===== config.mk =====
export PLATFORM = asap7
export DESIGN_NAME = rs_alloc_issue_ctrl
export DESIGN_NICKNAME = d
export VERILOG_FILES = /design/src/rtl/rs_alloc_issue_ctrl.sv
export SDC_FILE = /design/constraint.sdc
export NUM_CORES = 1
export LEC_CHECK = 0
export BUFFER_PORTS_ARGS = -buffer_cell BUFx2_ASAP7_75t_R
export CAP_MARGIN = 20
export CORE_MARGIN = 1
export CORE_UTILIZATION = 55
export CORNER = BC
export CTS_CLUSTER_DIAMETER = 15
export CTS_CLUSTER_SIZE = 8
export DETAILED_ROUTE_END_ITERATION = 10
export PLACE_DENSITY = 0.75
export SYNTH_ARGS = -nofsm -noshare
export SYNTH_HDL_FRONTEND = slang
export SYNTH_SLANG_ARGS = --single-unit
export TNS_END_PERCENT = 30

===== constraint.sdc =====
# times in ps, capacitances in fF
create_clock -name clk -period 385 [get_ports clk]
set_input_delay 77 -clock clk [delete_from_list [all_inputs] [get_ports clk]]
set_output_delay 77 -clock clk [all_outputs]
set_load 1 [all_outputs]

===== src/rtl/rs_alloc_issue_ctrl.sv =====
// rs_alloc_issue_ctrl: reservation-station allocate/issue controller.
// Tracks entry occupancy and the relative age of entries, grants up to
// ALLOC_W allocations per cycle to the lowest free slots, and issues up
// to ISSUE_W ready entries per cycle, oldest first, via registered outputs.
// Optional feature macro: RS_OCC_STATS_EN adds occupancy count/peak ports.
module rs_alloc_issue_ctrl #(
  parameter int N_ENT   = 8,
  parameter int IDX_W   = 3,
  parameter int ALLOC_W = 2,
  parameter int ISSUE_W = 2
) (
  input  logic                       clk,
  input  logic                       rst,
  input  logic                       flush,
  input  logic [ALLOC_W-1:0]         alloc_req,
  output logic [ALLOC_W-1:0]         alloc_gnt,
  output logic [ALLOC_W*IDX_W-1:0]   alloc_idx,
  output logic                       rs_full,
  input  logic [N_ENT-1:0]           rdy_in,
  input  logic                       issue_stall,
  output logic [ISSUE_W-1:0]         issue_vld,
  output logic [ISSUE_W*IDX_W-1:0]   issue_idx,
  output logic [N_ENT-1:0]           busy
`ifdef RS_OCC_STATS_EN
  ,
  output logic [IDX_W:0]             occ_cnt,
  output logic [IDX_W:0]             occ_peak
`endif
);

  localparam int CNT_W = IDX_W + 1;

  logic [N_ENT-1:0]             busy_q;
  logic [N_ENT-1:0]             busy_d;
  logic [N_ENT-1:0][N_ENT-1:0]  older_q;
  logic [N_ENT-1:0][N_ENT-1:0]  older_d;
  logic [N_ENT-1:0]             alloc_mask;
  logic [N_ENT-1:0]             sel_mask;
  logic [N_ENT-1:0]             issued_mask;
  logic [N_ENT-1:0]             survivors;
  logic [N_ENT-1:0]             remaining;
  logic [N_ENT-1:0]             prior;
  logic [CNT_W-1:0]             free_cnt;
  logic [IDX_W-1:0]             kth_free [ALLOC_W];
  logic                         chain;
  logic                         found;
  logic                         is_oldest;
  logic [ISSUE_W-1:0]           sel_vld;
  logic [ISSUE_W*IDX_W-1:0]     sel_idx;

  assign busy = busy_q;

  // Find the k lowest free slots and grant ports in order; a failed port blocks all higher ports
  always_comb begin
    free_cnt   = '0;
    alloc_gnt  = '0;
    alloc_idx  = '0;
    alloc_mask = '0;
    chain      = 1'b1;
    for (int k = 0; k < ALLOC_W; k++) begin
      kth_free[k] = '0;
    end
    for (int i = 0; i < N_ENT; i++) begin
      if (!busy_q[i]) begin
        for (int k = 0; k < ALLOC_W; k++) begin
          if (free_cnt == CNT_W'(k)) begin
            kth_free[k] = IDX_W'(i);
          end
        end
        free_cnt = free_cnt + CNT_W'(1);
      end
    end
    for (int k = 0; k < ALLOC_W; k++) begin
      alloc_gnt[k] = chain && alloc_req[k] && !flush && (free_cnt > CNT_W'(k));
      chain        = alloc_gnt[k];
      if (alloc_gnt[k]) begin
        alloc_idx[k*IDX_W +: IDX_W] = kth_free[k];
        for (int i = 0; i < N_ENT; i++) begin
          if (kth_free[k] == IDX_W'(i)) begin
            alloc_mask[i] = 1'b1;
          end
        end
      end
    end
  end

  // Full whenever fewer slots are free than one cycle's worth of allocation ports
  always_comb begin
    rs_full = (free_cnt < CNT_W'(ALLOC_W));
  end

  // Pick the oldest ready entry per issue port, removing each winner before the next port looks
  always_comb begin
    remaining = busy_q & rdy_in;
    sel_mask  = '0;
    sel_vld   = '0;
    sel_idx   = '0;
    found     = 1'b0;
    is_oldest = 1'b0;
    for (int p = 0; p < ISSUE_W; p++) begin
      found = 1'b0;
      for (int i = 0; i < N_ENT; i++) begin
        if (!found && remaining[i]) begin
          is_oldest = 1'b1;
          for (int j = 0; j < N_ENT; j++) begin
            if (j != i && remaining[j] && older_q[j][i]) begin
              is_oldest = 1'b0;
            end
          end
          if (is_oldest) begin
            found                       = 1'b1;
            sel_vld[p]                  = 1'b1;
            sel_idx[p*IDX_W +: IDX_W]   = IDX_W'(i);
            sel_mask[i]                 = 1'b1;
          end
        end
      end
      remaining = remaining & ~sel_mask;
    end
  end

  // Next occupancy and age: a new entry is younger than every survivor and every lower-port grant
  always_comb begin
    issued_mask = issue_stall ? '0 : sel_mask;
    survivors   = busy_q & ~issued_mask;
    busy_d      = survivors | alloc_mask;
    older_d     = older_q;
    prior       = '0;
    for (int k = 0; k < ALLOC_W; k++) begin
      for (int i = 0; i < N_ENT; i++) begin
        if (alloc_gnt[k] && kth_free[k] == IDX_W'(i)) begin
          older_d[i] = '0;
          for (int j = 0; j < N_ENT; j++) begin
            older_d[j][i] = survivors[j] | prior[j];
          end
          prior[i] = 1'b1;
        end
      end
    end
  end

  // State and issue registers; flush clears everything ahead of allocation and issue
  always_ff @(posedge clk or posedge rst) begin
    if (rst) begin
      busy_q    <= '0;
      older_q   <= '0;
      issue_vld <= '0;
      issue_idx <= '0;
    end else if (flush) begin
      busy_q    <= '0;
      older_q   <= '0;
      issue_vld <= '0;
      issue_idx <= '0;
    end else begin
      busy_q  <= busy_d;
      older_q <= older_d;
      if (issue_stall) begin
        issue_vld <= '0;
        issue_idx <= '0;
      end else begin
        issue_vld <= sel_vld;
        issue_idx <= sel_idx;
      end
    end
  end

`ifdef RS_OCC_STATS_EN
  logic [CNT_W-1:0] occ_d;

  // Population count of the occupancy that will be registered at the next edge
  always_comb begin
    occ_d = '0;
    for (int i = 0; i < N_ENT; i++) begin
      if (busy_d[i]) begin
        occ_d = occ_d + CNT_W'(1);
      end
    end
  end

  // Occupancy count tracks busy; peak holds the high-water mark since reset or flush
  always_ff @(posedge clk or posedge rst) begin
    if (rst) begin
      occ_cnt  <= '0;
      occ_peak <= '0;
    end else if (flush) begin
      occ_cnt  <= '0;
      occ_peak <= '0;
    end else begin
      occ_cnt  <= occ_d;
      occ_peak <= (occ_d > occ_peak) ? occ_d : occ_peak;
    end
  end
`endif

endmodule


===== asap7_excerpts/config.mk =====
# From asap7/config.mk (excerpt)
# The design's config.mk overrides what is set with ?=.
export DONT_USE_CELLS          = *x1p*_ASAP7* *xp*_ASAP7*
export DONT_USE_CELLS          += SDF* ICG*
export MIN_ROUTING_LAYER       ?= M2
export MIN_CLK_ROUTING_LAYER   ?= M4
export MAX_ROUTING_LAYER       ?= M7

===== asap7_excerpts/tech.lef =====
# From asap7/lef/asap7_tech_1x_201209.lef (excerpt)
LAYER M2
  TYPE ROUTING ;
  DIRECTION HORIZONTAL ;
  WIDTH 0.018 ;
  PITCH 0.045 0.036 ;
END M2
LAYER M3
  TYPE ROUTING ;
  DIRECTION VERTICAL ;
  PITCH 0.036 ;
  WIDTH 0.018 ;
END M3
LAYER M4
  TYPE ROUTING ;
  DIRECTION HORIZONTAL ;
  PITCH 0.048 ;
  WIDTH 0.024 ;
END M4
LAYER M5
  TYPE ROUTING ;
  DIRECTION VERTICAL ;
  PITCH 0.048 ;
  WIDTH 0.024 ;
END M5
LAYER M6
  TYPE ROUTING ;
  DIRECTION HORIZONTAL ;
  PITCH 0.064 ;
  WIDTH 0.032 ;
END M6
LAYER M7
  TYPE ROUTING ;
  DIRECTION VERTICAL ;
  PITCH 0.064 ;
  WIDTH 0.032 ;
  TYPE ROUTING ;
  DIRECTION VERTICAL ;
END M7
# From asap7/lef/asap7sc7p5t_28_R_1x_220121a.lef (excerpt)
SITE asap7sc7p5t
  CLASS CORE ;
  SIZE 0.054 BY 0.270 ;
END asap7sc7p5t

===== asap7_excerpts/setRC.tcl =====
# From asap7/setRC.tcl (excerpt)
# kohm/um and fF/um, for estimates until the routed wires are extracted.
set_layer_rc -layer M2 -resistance 4.62311E-02 -capacitance 1.84542E-01
set_layer_rc -layer M3 -resistance 3.63251E-02 -capacitance 1.53955E-01
set_layer_rc -layer M4 -resistance 2.03083E-02 -capacitance 1.89434E-01
set_layer_rc -layer M5 -resistance 1.93005E-02 -capacitance 1.71593E-01
set_layer_rc -layer M6 -resistance 1.18619E-02 -capacitance 1.76146E-01
set_layer_rc -layer M7 -resistance 1.25311E-02 -capacitance 1.47030E-01
set_wire_rc -signal -resistance 3.23151E-02 -capacitance 1.73323E-01
set_wire_rc -clock -resistance 5.13971E-02 -capacitance 1.44549E-01

===== asap7_excerpts/cells.lib =====
/* Parts of the Liberty data used for synthesis and timing (excerpt, values as in the source). It
   holds, for a selection of cell families, the type with the most instances after synthesis of run
   1. It also covers part of the worst setup path after synthesis of run 1. Delay tables are given
   for some arcs of that path. Where several tables fit an arc's edges, the slowest sets its delay;
   tables that set no delay on this path are left out. The other tables are samples, cut to their
   first index points. Units and nominal conditions, the same in each file, are given once. Other
   cells, attributes and tables are omitted. */
/* asap7/lib/NLDM/asap7sc7p5t_INVBUF_RVT_FF_nldm_220122.lib.gz */
library (asap7sc7p5t_INVBUF_RVT_FF_nldm_211120) {
  delay_model : table_lookup;
  capacitive_load_unit (1,ff);
  leakage_power_unit : "1pW";
  time_unit : "1ps";
  voltage_unit : "1V";
  nom_temperature : 0;
  nom_voltage : 0.77;
  operating_conditions (PVT_0P77V_0C) {
    process : 1;
    temperature : 0;
    voltage : 0.77;
  }
  cell (INVx1_ASAP7_75t_R) {
    area : 0.04374;
    leakage_power () {
      value : 32.6162;
    }
    pin (Y) {
      direction : output;
      function : "!A";
    }
    pin (A) {
      direction : input;
      capacitance : 0.683716;
    }
  }
}
/* asap7/lib/NLDM/asap7sc7p5t_OA_RVT_FF_nldm_211120.lib.gz */
library (asap7sc7p5t_OA_RVT_FF_nldm_211120) {
  lu_table_template (delay_template_7x7_x1) {
    variable_1 : input_net_transition;
    variable_2 : total_output_net_capacitance;
  }
  cell (OA211x2_ASAP7_75t_R) {
    area : 0.11664;
    pin (Y) {
      direction : output;
      function : "(A1 * B * C) + (A2 * B * C)";
      timing () {
        related_pin : "C";
        timing_sense : positive_unate;
        timing_type : combinational;
        when : "(A1 * A2 * B)";
        cell_fall (delay_template_7x7_x1) {
          index_1 ("5, 10, 20, 40, 80, 160, 320");
          index_2 ("1.44, 2.88, 5.76, 11.52, 23.04, 46.08, 92.16");
          values ( \
            "27.1437, 30.0481, 34.6625, 42.3958, 56.3538, 83.3534, 137.074", \
            "28.6706, 31.5883, 36.2155, 43.9349, 57.895, 84.929, 138.605", \
            "31.9513, 34.8739, 39.486, 47.2416, 61.2327, 88.2592, 141.959", \
            "39.046, 41.9706, 46.5695, 54.2892, 68.2576, 95.2904, 148.977", \
            "51.105, 54.2167, 59.0118, 66.8086, 80.8461, 107.709, 161.442", \
            "68.6112, 72.0345, 77.2663, 85.5249, 99.8177, 126.838, 180.398", \
            "94.7547, 98.6063, 104.514, 113.382, 128.08, 155.176, 208.584" \
          );
        }
      }
    }
    pin (A1) {
      direction : input;
      capacitance : 0.541166;
    }
    pin (A2) {
      direction : input;
      capacitance : 0.570419;
    }
    pin (B) {
      direction : input;
      capacitance : 0.437017;
    }
    pin (C) {
      direction : input;
      capacitance : 0.447261;
    }
  }
}
/* asap7/lib/NLDM/asap7sc7p5t_SIMPLE_RVT_FF_nldm_211120.lib.gz */
library (asap7sc7p5t_SIMPLE_RVT_FF_nldm_250407) {
  lu_table_template (delay_template_7x7) {
    variable_1 : input_net_transition;
    variable_2 : total_output_net_capacitance;
  }
  cell (AND5x1_ASAP7_75t_R) {
    area : 0.11664;
    pin (Y) {
      direction : output;
      function : "(A * B * C * D * E)";
      timing () {
        related_pin : "C";
        timing_sense : positive_unate;
        timing_type : combinational;
        cell_rise (delay_template_7x7) {
          index_1 ("5, 10, 20, 40, 80, 160, 320");
          index_2 ("5.76, 11.52, 23.04, 46.08, 92.16, 184.32, 368.64");
          values ( \
            "42.0192, 57.9313, 88.3999, 148.833, 269.489, 510.75, 993.306", \
            "42.8791, 58.7997, 89.2705, 149.676, 270.37, 511.614, 994.171", \
            "44.4403, 60.3535, 90.8422, 151.249, 271.946, 513.191, 995.749", \
            "47.2935, 63.2605, 93.7601, 154.182, 274.875, 516.116, 998.684", \
            "51.4765, 67.6837, 98.357, 158.784, 279.461, 520.728, 1003.24", \
            "57.4804, 73.706, 104.501, 165.255, 285.93, 527.17, 1009.67", \
            "65.9414, 82.4223, 113.256, 173.961, 295.052, 536.36, 1018.71" \
          );
        }
      }
    }
    pin (A) {
      direction : input;
      capacitance : 0.565781;
    }
    pin (B) {
      direction : input;
      capacitance : 0.521039;
    }
    pin (C) {
      direction : input;
      capacitance : 0.519626;
    }
    pin (D) {
      direction : input;
      capacitance : 0.519304;
    }
    pin (E) {
      direction : input;
      capacitance : 0.560405;
    }
  }
  cell (OR3x1_ASAP7_75t_R) {
    area : 0.08748;
    cell_leakage_power : 72.8067;
    leakage_power () {
      value : 72.8067;
    }
    pin (Y) {
      direction : output;
      function : "(A) + (B) + (C)";
    }
    pin (A) {
      direction : input;
      capacitance : 0.653695;
    }
    pin (B) {
      direction : input;
      capacitance : 0.613187;
    }
    pin (C) {
      direction : input;
      capacitance : 0.646268;
    }
  }
}
/* asap7/lib/NLDM/asap7sc7p5t_SEQ_RVT_FF_nldm_220123.lib */
library (asap7sc7p5t_SEQ_RVT_FF_nldm_220123) {
  power_lut_template (passive_power_template_7x1) {
    variable_1 : input_transition_time;
  }
  cell (DFFASRHQNx1_ASAP7_75t_R) {
    area : 0.37908;
    leakage_power () {
      value : 190.671;
    }
    pin (QN) {
      direction : output;
      function : "IQN";
    }
    pin (CLK) {
      direction : input;
      capacitance : 0.503152;
      internal_power () {
        when : "(!D * !RESETN * !SETN * !QN)";
        rise_power (passive_power_template_7x1) {
          index_1 ("5, 10");
          values ( \
            "0.3345, 0.32966" \
          );
        }
      }
    }
    pin (D) {
      direction : input;
      capacitance : 0.623429;
    }
    pin (RESETN) {
      direction : input;
      capacitance : 0.802909;
    }
    pin (SETN) {
      direction : input;
      capacitance : 1.16446;
    }
    ff (IQN,IQNN) {
      clear : "!SETN";
      clocked_on : "CLK";
      next_state : "!D";
      preset : "!RESETN";
    }
  }
}

=== Word-level counts from Yosys, hierarchy flattened ===
Cells that the tools add are included.

* Input port bits: 14
* Output and inout bits: 25
* Register bits: 72
* Logic and storage cells: 723

* $add $sub $neg: 7
* Equal/unequal tests: 21
* Reduce and logical (&&, ||, !) cells: 199
* Bitwise logic cells: 21
* Muxes and demuxes: 413
* Magnitude comparators: 3

{| class="wikitable"
|+ Operators with widths
! cell !! count
|-
| $mux 1 || 335
|-
| $logic_and 1x1->1 || 147
|-
| $mux 8 || 18
|-
| $reduce_bool 5->1 || 28
|-
| $mux 3 || 39
|-
| $mux 63 || 1
|-
| $mux 6 || 9
|-
| $add 4x1->4 const B || 7
|-
| $eq 4x1->1 const B || 7
|-
| $logic_not 4->1 || 7
|-
| $mux 4 || 7
|-
| $and 8x8->8 || 3
|-
| $eq 3x3->1 const B || 8
|-
| $mux 9 || 2
|-
| $not 8->8 || 2
|-
| $logic_not 1->1 || 15
|-
| $or 1x1->1 || 15
|-
| $eq 3x2->1 const B || 4
|-
| $gt 4x1->1 const B || 2
|-
| $or 8x8->8 || 1
|-
| $eq 3x1->1 const B || 2
|-
| $logic_not 3->1 || 2
|-
| $lt 4x2->1 const B || 1
|-
| $mux 2 || 2
|}

=== Depth between registers and ports, before layout ===
Gate-level depths: netlist of run 1.

* Depth after elaboration: 104
* Mapped depth: 15
* Mapped depth without buffers: 12

=== Least setup slack after synthesis of run 1 ===
No wires, ideal clock.

* Path kind: input to register
* Start point: input rdy_in[2]
* End point: register older_q[53] (netlist bit)
* Library setup time: 14.6 ps
* Required time: 370.4 ps
* Stages: 13
* Arrival time: 358.8 ps
* Setup slack: 11.6 ps
* Path buffers: 2
* Cells stage by stage: INVx1 > OA33x2 > OA211x2 > AOI22x1 > AND3x1 > BUFx3 > OA22x2 > AND5x1 > AO21x2 > OA31x2 > OA211x2 > BUFx6f > AO21x2

* Longest elaborated chain between the ends: 65
* Elaborated cells between the ends (all ways): 235
* Classes of those cells: 147 x mux; 6 x bitwise; 82 x reduce/logical

{| class="wikitable"
|+ Ends and longest elaborated chain
! element !! line !! text
|-
| start, declared || 19 || <nowiki>input logic [N_ENT-1:0] rdy_in,</nowiki>
|-
| $and 8x8->8 (*) || 94 || <nowiki>remaining = busy_q & rdy_in;</nowiki>
|-
| $logic_and 1x1->1 || 106 || <nowiki>if (j != i && remaining[j] && older_q[j][i]) begin</nowiki>
|-
| $mux 1 (6 in a row) || 106 ||
|-
| $mux 1 || 103 || <nowiki>if (!found && remaining[i]) begin</nowiki>
|-
| $mux 1 || 110 || <nowiki>if (is_oldest) begin</nowiki>
|-
| $mux 1 || 103 ||
|-
| $logic_not 1->1 || 103 ||
|-
| $logic_and 1x1->1 || 103 ||
|-
| [... 44 more ...] || -- ||
|-
| $mux 8 (*) || 124 || <nowiki>issued_mask = issue_stall ? '0 : sel_mask;</nowiki>
|-
| $not 8->8 (*) || 125 || <nowiki>survivors = busy_q & ~issued_mask;</nowiki>
|-
| $and 8x8->8 (*) || 125 ||
|-
| $mux 1 || 131 || <nowiki>if (alloc_gnt[k] && kth_free[k] == IDX_W'(i)) begin</nowiki>
|-
| $mux 8 || 131 ||
|-
| $mux 1 (*) || 131 ||
|-
| $mux 8 (*) || 131 ||
|-
| $mux 63 (*) || 149 || <nowiki>end else if (flush) begin</nowiki>
|-
| end signal, assigned || 156 || <nowiki>older_q <= older_d;</nowiki>
|-
| end, declared || 35 || <nowiki>logic [N_ENT-1:0][N_ENT-1:0] older_q;</nowiki>
|}

Every way passes the cells marked *; elsewhere a longest branch is shown, timed or not. The select of a mux whose other input is x is not followed.
A chain may end at the register's enable or synchronous reset.

=== Worst setup path after layout of run 1 ===
* Start point: register busy_q[3], in the netlist busy[3]
* End point: output alloc_idx[3]

* Longest elaborated chain between the ends: 15
* Elaborated cells between the ends (all ways): 29
* Classes of those cells: 4 x add/sub; 2 x order compare; 4 x eq/ne; 15 x mux; 4 x reduce/logical

{| class="wikitable"
|+ Ends and longest elaborated chain
! element !! line !! text
|-
| start, declared || 33 || <nowiki>logic [N_ENT-1:0] busy_q;</nowiki>
|-
| start signal, assigned || 155 || <nowiki>busy_q <= busy_d;</nowiki>
|-
| $mux 4 || 64 || <nowiki>if (!busy_q[i]) begin</nowiki>
|-
| $add 4x1->4 || 70 || <nowiki>free_cnt = free_cnt + CNT_W'(1);</nowiki>
|-
| $mux 4 || 64 ||
|-
| $add 4x1->4 || 70 ||
|-
| $mux 4 || 64 ||
|-
| $add 4x1->4 || 70 ||
|-
| $mux 4 || 64 ||
|-
| $add 4x1->4 || 70 ||
|-
| $mux 4 || 64 ||
|-
| $gt 4x1->1 || 74 || <nowiki>alloc_gnt[k] = chain && alloc_req[k] && !flush && (free_cnt > CNT_W'(k));</nowiki>
|-
| $logic_and 1x1->1 (4 in a row) || 74 ||
|-
| $mux 3 (*) || 76 || <nowiki>if (alloc_gnt[k]) begin</nowiki>
|-
| end, declared || 17 || <nowiki>output logic [ALLOC_W*IDX_W-1:0] alloc_idx,</nowiki>
|}

Every way passes the cells marked *; elsewhere a longest branch is shown, timed or not.

=== Cells and area after synthesis of run 1, for the excerpt's cell types ===
{| class="wikitable"
|+ Instances and area
! cell type !! count !! total area (µm²)
|-
| DFFASRHQNx1 || 72 || 27.294
|-
| OR3x1 || 66 || 5.774
|-
| INVx1 || 53 || 2.318
|-
| OA211x2 || 23 || 2.683
|-
| AND5x1 || 3 || 0.350
|-
| types not in the excerpt (44) || 425 || 44.236
|-
| all cells || 642 || 82.654
|}

=== Slew, load and delay along the worst setup path after synthesis of run 1 ===
No wires, ideal clock.

* Path kind: input to register
* Arrival at the input port: 77.0 ps

{| class="wikitable"
|+ Arcs
! cell type !! pins !! edges !! input slew (ps) !! fanout !! output load (fF) !! cell delay (ps)
|-
| INVx1 || A -> Y || rise -> fall || 0.0 || 6 || 3.70 || 10.0
|-
| OA33x2 || B1 -> Y || fall -> fall || 18.9 || 1 || 0.44 || 26.0
|-
| OA211x2 || C -> Y || fall -> fall || 9.4 || 4 || 3.55 || 32.5
|-
| AOI22x1 || B2 -> Y || fall -> rise || 16.5 || 10 || 7.89 || 30.1
|-
| AND3x1 || A -> Y || rise -> rise || 53.0 || 1 || 0.69 || 24.7
|-
| BUFx3 || A -> Y || rise -> rise || 9.9 || 10 || 8.32 || 20.0
|-
| OA22x2 || B1 -> Y || rise -> rise || 19.7 || 1 || 0.52 || 18.1
|-
| AND5x1 || C -> Y || rise -> rise || 6.5 || 2 || 1.71 || 31.1
|-
| AO21x2 || A2 -> Y || rise -> rise || 18.7 || 3 || 3.42 || 22.2
|-
| OA31x2 || A3 -> Y || rise -> rise || 14.4 || 1 || 0.57 || 19.3
|-
| OA211x2 || A2 -> Y || rise -> rise || 7.2 || 1 || 1.33 || 19.2
|-
| BUFx6f || A -> Y || rise -> rise || 10.0 || 8 || 4.94 || 13.9
|-
| AO21x2 || A2 -> Y || rise -> rise || 8.3 || 1 || 0.62 || 14.6
|}

* Arrival time: 358.8 ps
* Required time: 370.4 ps
* Setup slack: 11.6 ps

==> results of run 1 <==
[critical path: stages, from the launching register on]
cell	delay, ps
DFFASRHQNx1	72
XOR2x2	35
XNOR2x2	26
XNOR2x2	24
XNOR2x2	25
AND3x1	12
OR3x1	25
AND2x2	17
BUFx2	13
[placed cells by master (no fill, tap or decap), drive strengths merged, types with 2 or more instances in the layout]
cell,count
AND2,31
AND3,30
AOI22,9
OAI21,17
MAJ,2
OA211,23
OA21,30
BUF,126
DFFASRHQN,72
OA22,4
NAND3,6
NOR3,3
INV,68
OA221,3
TIEHI,72
OA31,3
AND5,3
NAND2,28
XNOR2,5
OR3,66
OR5,3
AO22,4
AO21,63
AO32,6
AND4,13
OA33,17
OR4,9
OAI22,6
NOR2,49
AOI21,12
OR2,19
[through the flow]
step | utilization (%) | instances | hold slack (ps) | setup TNS (ps)
after CTS | 65.4 | 897 | 40.5 | 0
after floorplan | - | 713 | 36.5 | 0
after detailed placement | 64.1 | 881 | 40.3 | -0.511
after global routing | 65.5 | 898 | 41.6 | 0
final | 65.5 | 898 | 41.1 | 0
after global placement | 64.1 | 881 | 39.4 | 0
[per-layer routing]
layer,wire length [um],up-vias,track usage (%)
M5,100,8,4.30
M3,1180,836,28.9
M4,422,115,5.68
M2,739,3995,31.2
M6,6,0,0
M7,0,-,0
M1,-,2577,-
[sequential cells by signal, indices dropped and copies added (netlist names)]
name and flops:
issue_idx 6, issue_vld 2, older_q 56, busy 8
[layout make-up]
cell class / count / area [sq um] / area share [%]
multi-input combinational: 470 / 49.1 / 50.5
tie: 72 / 3.15 / 3.24
clock inverter: 3 / 0.233 / 0.240
timing repair buffer: 113 / 9.86 / 10.2
inverter: 65 / 3.09 / 3.18
tap: 90 / 2.62 / 2.70
clock buffer: 13 / 1.79 / 1.85
sequential: 72 / 27.3 / 28.1
[power by group]
part | switching [W] | internal (W)
clock network | 0.000105 | 0.000124
logic | 0.000129 | 0.0000884
registers | 0.00000928 | 0.000169
total | 0.000243 | 0.000381
[kinds of logic after synthesis]
logic type / share of synthesized area, %
xor+xnor: 1.16
other cells: 0.0529
compound gates: 28.6
buf+inv: 7.57
fa+ha+maj: 0.318
simple gates: 29.3
flops: 33.0
[final timing paths]
kind / startpoint / end / slack (ps) / cells past startpoint
worst max-delay path: busy[3] / alloc_idx[3] / 8 / 8
worst min-delay path: older_q[11] / older_q[11] / 41 / 1
worst max register to register: busy[3] / older_q[7] / 13 / 12
worst min register to register: older_q[11] / older_q[11] / 41 / 1
max in group asynchronous: rst / older_q[49] / 256 / 3
min in group asynchronous: rst / older_q[32] / 57 / 2
[what timing repair did]
| action | CTS | global route |
|---|---|---|
| endpoints found under the setup margin | 0 | 1 |
| resized for setup | 0 | 0 |
| setup buffers | 0 | 1 |
==> impl_metrics.csv, run 1 <==
group,metric,value,unit
outcome,status,"finished clean",
timing,slew_violations,0,
clock_tree,cts_tree,"built",
logic_synthesis,netlist.area_leader.share,33.0,%
placed_design,dpl_cell_area,95.0,sq um
logic_synthesis,ys_types,49,
placed_design,hpwl,1930,um
detailed_routing,vias,7531,
logic_synthesis,synth_warnings,1,
hold_path,hold_class,"reg2reg",
logic_synthesis,syn_area,82.7,sq um
logic_synthesis,synth_largest_area_cell,"DFFASRHQNx1",
clock_tree,cts_hold_buf,0,
die,pin_count,39,
clock_tree,numCtsBuffers,9,
clock_tree,clk_latency,49,ps
power_and_ir_drop,powerDensity,6430,nW/um^2
timing,worstMarginPinSlew,158,ps
timing,period_share,98.0,%
layout,area_growth,17.5,%
setup_path,end_kind,"output port",
logic_synthesis,synth_common_cells,"DFFASRHQNx1 (72), OR3x1 (66), INVx1 (53)",
logic_synthesis,ys.flop_type,"DFFASRHQNx1",
die,start_util,55.7,%
placed_design,gp_congestion,0.747,
global_routing,overflow,0,
power_and_ir_drop,p_leak,61.2,nW
logic_synthesis,ys_ff_latch,72,
layout,drive_gt1_share,37.9,%
timing,fin_ws,7.83,ps
timing,rsz0062_at_grt,"no",
global_routing,grt.total_usage,14.4,%
detailed_routing,drtIter0Drc,268,
die,die_h,14.3,um
logic_synthesis,synth_area_per_cell,0.129,sq um
die,row_count,45,
setup_path,critPathArrivalTime,300,ps
setup_path,crit_fanout,10,
detailed_routing,drc,0,
clock_tree,clockRootBuffer,"BUFx4",
detailed_routing,routedWlPerCell,2.73,um
placed_design,numPortBuffers,38,
die,die_area,203,sq um
die,core_area,148,sq um
clock_tree,clock-sinks,72,
power_and_ir_drop,power,0.000624,W
clock_tree,clk_path_buf_depth,2,
timing,maxSlewHeadroom,50.7,%
setup_path,crit_type,"reg2out",
logic_synthesis,ys_seq_area_share,33.0,%
timing,fmax,2.65,GHz
logic_synthesis,synth.most_common_cell,"DFFASRHQNx1",
logic_synthesis,synthCells,642,
job,maxCapViolCount,0,
logic_synthesis,synthTopCellsByArea,"DFFASRHQNx1 (33%), OR3x1 (7.0%), AO21x1 (5.4%), NOR2x1 (5.2%), OA21x2 (3.7%)",
timing,finalSetupViolCount,0,
global_routing,grt_max_degree,46,
clock_tree,h-tree-depth,3,
layout,final_nets,817,
setup_path,cp-start-kind,"register",
detailed_routing,ant_nets,0,
timing,period_needed,377,ps
clock_tree,clk_pin_slew,19,ps
power_and_ir_drop,ir_worst_vdd,0.00212,V
timing,fin_worst_skew,4.17,ps
detailed_routing,vias_per_cell,8.39,
layout,fill_cells,783,
die,dieWidth,14.3,um
logic_synthesis,async_reset_ff_share,100,%
detailed_routing,drtPass1Iterations,4,
timing,hold_violations,0,
setup_path,cp.required,308,ps
layout,diodes,0,
global_routing,grt_pass1_wl,3640,um
detailed_routing,routed_wl,2450,um
global_routing,grt_pass1_vias,6462,
placed_design,dp_slack,-0.423,ps
layout,final_area,97.1,sq um
No activity file was read; power rests on OpenSTA's default activity.
==> run 2, diff against run 1 <==
- CORE_MARGIN: 1 -> 1.2
==> run 2 against run 1 <==
- worst setup slack improved by 0.13 ps
- final cell count unchanged
- hold slack better by 2.2 ps
- clock power decreased by 18%
- combinational power rose by 2%
- via count increased by 0.24%
- sequential share of layout area grew 0.076 points
- flip-flop and latch count unchanged
- register-to-register slack better by 3 ps
- critical endpoint is now alloc_idx[4]
==> impl_metrics.csv, run 2 (synthesis results as in run 1) <==
group,metric,value,unit
outcome,status,"finished clean",
placed_design,dp_slack,-8.01,ps
setup_path,cp_slowest_stage_delay,60,ps
setup_path,end_kind,"output port",
detailed_routing,drc,0,
setup_path,cp-start-kind,"register",
die,start_util,57.0,%
die,row_count,44,
timing,period_needed,377,ps
power_and_ir_drop,p_leak,61.1,nW
setup_path,path_delay_family,"simple AND/OR/NAND/NOR gates",
clock_tree,clk_latency,50,ps
hold_path,hold_class,"reg2reg",
layout,final_area,96.8,sq um
setup_path,slowest_stage,"DFFASRHQNx1",
placed_design,gp_congestion,0.758,
clock_tree,numCtsBuffers,9,
clock_tree,clk_path_buf_depth,2,
die,die_h,14.7,um
timing,period_share,97.9,%
timing,fin_worst_skew,3.52,ps
placed_design,dp_cells,878,
timing,maxSlewHeadroom,63.5,%
setup_path,crit_chain,"BUFx6f, OR4x1, OR5x1, AND3x1, AND2x2, OA21x2, OA21x2, BUFx2",
timing,hold_violations,0,
global_routing,grt_max_degree,47,
detailed_routing,routedWlPerCell,2.79,um
layout,finalNonFillerCells,898,
setup_path,crit_type,"reg2out",
die,core_area,145,sq um
placed_design,hpwl,1930,um
clock_tree,clock-sinks,72,
timing,fmax,2.65,GHz
global_routing,grt_pass1_vias,6628,
setup_path,critPathArrivalTime,300,ps
global_routing,overflow,0,
global_routing,grt_pass1_wl,3700,um
layout,largest_reg_flops,56,
global_routing,grt.total_usage,14.2,%
die,dieWidth,14.7,um
timing,slew_violations,0,
setup_path,crit_fanout,11,
clock_tree,clockRootBuffer,"BUFx4",
detailed_routing,ant_nets,0,
detailed_routing,routed_wl,2500,um
timing,worstMarginPinSlew,117,ps
clock_tree,cts_tree,"built",
detailed_routing,vias_per_cell,8.41,
layout,area_growth,17.2,%
power_and_ir_drop,powerDensity,6060,nW/um^2
die,die_area,215,sq um
layout,final_nets,819,
detailed_routing,vias,7549,
timing,worst_hold_slack,43.3,ps
placed_design,dpl_cell_area,94.7,sq um
detailed_routing,drtIter0Drc,234,
setup_path,cp.required,308,ps
timing,finalSetupViolCount,0,
placed_design,numPortBuffers,38,
job,maxCapViolCount,0,
layout,final_cell_mix,"DFFASRHQNx1 (72), TIEHIx1 (72), BUFx3 (67)",
setup_path,timing.rr.start,"busy[0]",
setup_path,critPathBufInv,2,
setup_path,cp-startpoint,"busy[4]",
timing,rsz0062_at_grt,"no",
clock_tree,h-tree-depth,3,
layout,drive_gt1_share,38.0,%
hold_path,worstHoldStart,"older_q[11]",
detailed_routing,drtPass1Iterations,4,
timing,fin_ws,7.96,ps
power_and_ir_drop,ir_worst_vdd,0.00167,V
layout,regMostFlops,"older_q",
setup_path,path_common_cell,"OA21x2",
clock_tree,clk_pin_slew,18,ps
die,pin_count,39,
layout,diodes,0,
run 2: final timing paths:
check                               end  slack, ps  cells after the start
max reg2reg                 older_q[55]         16                     12
max                        alloc_idx[4]          8                      8
max in group asynchronous   older_q[55]        252                      3
min in group asynchronous   older_q[43]         44                      2
min reg2reg                 older_q[11]         43                      1
min                         older_q[11]         43                      1
run 2: worst reg2reg max path: stages, from the launching register on:
cell and delay, ps:
DFFASRHQNx1 60, BUFx3 25, OA33x2 26, OA211x2 34, AO22x2 26, OR4x1 29, BUFx6f 19, AO32x1 34
NOR3x1 14, OR4x2 19, OA31x2 23, OA211x2 27, AO21x2 19
run 2: routing by layer:
| layer | part of all wire (%) | global-route usage [%] | routed length, um |
|---|---|---|---|
| M4 | 16 | 4.89 | 395 |
| M2 | 29 | 30.1 | 737 |
| M3 | 49 | 29.1 | 1240 |
| M5 | 5.0 | 5.01 | 124 |
| M6 | 0.32 | 0 | 8 |
| M7 | 0 | 0 | 0 |
run 2: through the flow:
| step | power [W] | TNS, ps | util [%] |
|---|---|---|---|
| 6_report | 0.000587 | 0 | 66.8 |
| 2_1_floorplan | 0.000345 | 0 | - |
| 4_1_cts | 0.000581 | 0 | 66.4 |
| 3_3_place_gp | 0.000395 | -38.4 | 65.3 |
| 3_5_place_dp | 0.000397 | -103 | 65.3 |
| 5_1_grt | 0.000601 | 0 | 66.8 |
run 2: repair_timing:
| action | 4_1_cts | 5_1_grt |
|---|---|---|
| endpoints found under the setup margin | 0 | 2 |
| hold buffers | 0 | 0 |
| setup buffers | 0 | 4 |
| resized for setup | 0 | 2 |
run 2: final cells by class:
type | instances | area (sq um)
repair buffers | 115 | 10.1
inverters | 65 | 3.09
multi-input cells | 470 | 49.1
well taps | 88 | 2.57
flip-flops and latches | 72 | 27.3
clock buffers | 12 | 1.24
clock inverters | 4 | 0.350
tie cells | 72 | 3.15
fillers | 767 | 48.1
run 2: report_power, final:
part,leakage (nW),switching (W),internal (W)
clock,1.19,0.000107,0.0000807
sequential,7.22,0.00000801,0.000169
combinational,52.7,0.000132,0.0000905
==> run 3, diff against run 2 <==
- CORE_UTILIZATION: 55 -> 35
- PLACE_DENSITY: 0.75 -> unset
- clock period: 385 -> 380 ps (I/O delays scaled with it)
==> run 3 against run 2 <==
- critical path depth is 3 higher
- sequential share of layout area fell by 0.78 points
- design area rose by 2.8%
- clock skew up 0.31 ps
- clock-buffer cell count is 1 lower
- global-route usage is 4.4 points lower
- register-to-register slack worse by 9.7 ps
- sequential power hardly changed
- critical path type is now reg2reg
==> impl_metrics.csv, run 3 (synthesis results as in run 1) <==
group,metric,value,unit
timing,period_share,98.4,%
timing,period_needed,374,ps
layout,diodes,0,
detailed_routing,routedWlPerCell,2.78,um
setup_path,critPathArrivalTime,409,ps
die,die_area,316,sq um
detailed_routing,routed_wl,2620,um
timing,fin_worst_skew,3.83,ps
setup_path,crit_fanout,8,
timing,rsz0062_at_grt,"no",
global_routing,grt_pass1_vias,6452,
clock_tree,numCtsBuffers,9,
detailed_routing,vias,7395,
placed_design,numPortBuffers,38,
placed_design,hpwl,2090,um
power_and_ir_drop,power,0.000618,W
die,die_h,17.8,um
layout,final_nets,840,
timing,finalSetupViolCount,0,
detailed_routing,vias_per_cell,7.84,
layout,regMostFlops,"older_q",
die,start_util,35.8,%
timing,fin_ws,6.14,ps
setup_path,timing.rr.start,"busy[0]",
clock_tree,h-tree-depth,3,
die,row_count,56,
timing,fmax,2.67,GHz
placed_design,gp_congestion,0.667,
setup_path,reg2reg_depth,11,
setup_path,r2r-end,"older_q[62]",
layout,area_growth,20.5,%
timing,maxSlewHeadroom,54.1,%
placed_design,dp_slack,-5.78,ps
timing,worstMarginPinSlew,147,ps
layout,fill_cells,1228,
clock_tree,clockRootBuffer,"BUFx4",
detailed_routing,drtIter0Drc,194,
clock_tree,cts_resized,0,
die,pin_count,39,
layout,final_area,99.6,sq um
job,maxCapViolCount,0,
placed_design,dpl_cell_area,97.7,sq um
detailed_routing,ant_nets,0,
setup_path,crit_type,"reg2reg",
layout,drive_gt1_share,39.6,%
setup_path,critPathCapture,"older_q[62]",
detailed_routing,drc,0,
clock_tree,postCtsSetupBuffers,2,
power_and_ir_drop,ir_worst_vdd,0.00176,V
global_routing,overflow,0,
clock_tree,clk_latency,49,ps
layout,largest_reg_flops,56,
timing,hold_violations,0,
global_routing,grt.total_usage,9.77,%
clock_tree,cts_hold_buf,0,
setup_path,end_kind,"register",
setup_path,cp_slowest_stage_delay,69,ps
layout,mostFrequentLayoutCell,"BUFx3",
timing,slew_violations,0,
clock_tree,clock-sinks,72,
detailed_routing,drtPass1Iterations,8,
global_routing,grt_max_degree,41,
setup_path,r2r_setup_slack,6,ps
hold_path,hold_class,"reg2reg",
layout,final_cell_mix,"BUFx3 (87), DFFASRHQNx1 (72), TIEHIx1 (72)",
clock_tree,clk_pin_slew,20,ps
clock_tree,clk_path_buf_depth,2,
setup_path,cp-startpoint,"busy[0]",
die,dieWidth,17.8,um
power_and_ir_drop,powerDensity,6210,nW/um^2
setup_path,crit_chain,"INVx2, NAND2x1, OA211x2, AND2x2, AND3x1, OA211x2, AND3x1, OR4x2, OA31x2, OA21x2, AO21x2",
global_routing,grt_pass1_wl,3790,um
power_and_ir_drop,p_leak,63.7,nW
die,core_area,231,sq um
setup_path,slowest_stage,"DFFASRHQNx1",
clock_tree,cts_tree,"built",
setup_path,cp-start-kind,"register",
outcome,status,"finished clean",
setup_path,cp.required,415,ps
[run 3: cell types whose count changed in the layout (fill, tap and decap cells not counted), sizes merged]
cell	delta
BUF	+20
INV	+1
[run 3: where the power goes]
group          switching (W)  total (W)  leakage (nW)  internal, W
Combinational       0.000133   0.000232          55.1    0.0000992
Clock               0.000117   0.000207          1.35    0.0000894
Sequential        0.00000847   0.000179          7.22     0.000171
[run 3: metrics by stage]
| step | hold WS, ps | TNS (ps) | instances | utilization (%) |
|---|---|---|---|---|
| after global routing | 44.0 | 0 | 943 | 43.1 |
| final | 43.6 | 0 | 943 | 43.1 |
| after global placement | 41.4 | -56.9 | 925 | 42.3 |
| after detailed placement | 41.9 | -66.8 | 925 | 42.3 |
| after CTS | 42.0 | 0 | 943 | 43.1 |
| after floorplan | 36.5 | 0 | 713 | - |
[run 3: worst min-delay path by stage]
stage	from	depth (start not counted)	slack [ps]	end
floorplan	older_q[11]	1	37	older_q[11]
global placement	older_q[11]	1	41	older_q[11]
detailed placement	older_q[11]	1	42	older_q[11]
CTS	older_q[11]	1	42	older_q[11]
global route	older_q[11]	1	44	older_q[11]
finish	older_q[11]	1	44	older_q[11]
[run 3: worst max-delay path: cells and delay by family, from the launching register on]
family	cells	cell delay (ps)
flip-flops	1	69
buffers and inverters	1	23
AND/OR/NAND/NOR	5	128
AO/OA/AOI/OAI	5	132
[run 3: metal layers]
metal	up-vias	GRT usage, %	wire (um)
M2	4025	22.0	900
M6	0	0	1
M3	652	19.6	1280
M5	2	3.00	108
M1	2623	-	-
M4	93	3.02	334
M7	-	0	0
[run 3: area by class of cell]
type / count / area, sq um / area share [%]
inverter: 65 / 3.09 / 3.10
timing repair buffer: 136 / 12.0 / 12.0
tie: 72 / 3.15 / 3.16
tap: 112 / 3.27 / 3.28
sequential: 72 / 27.3 / 27.4
clock buffer: 11 / 1.27 / 1.27
multi-input combinational: 470 / 49.1 / 49.3
clock inverter: 5 / 0.467 / 0.469
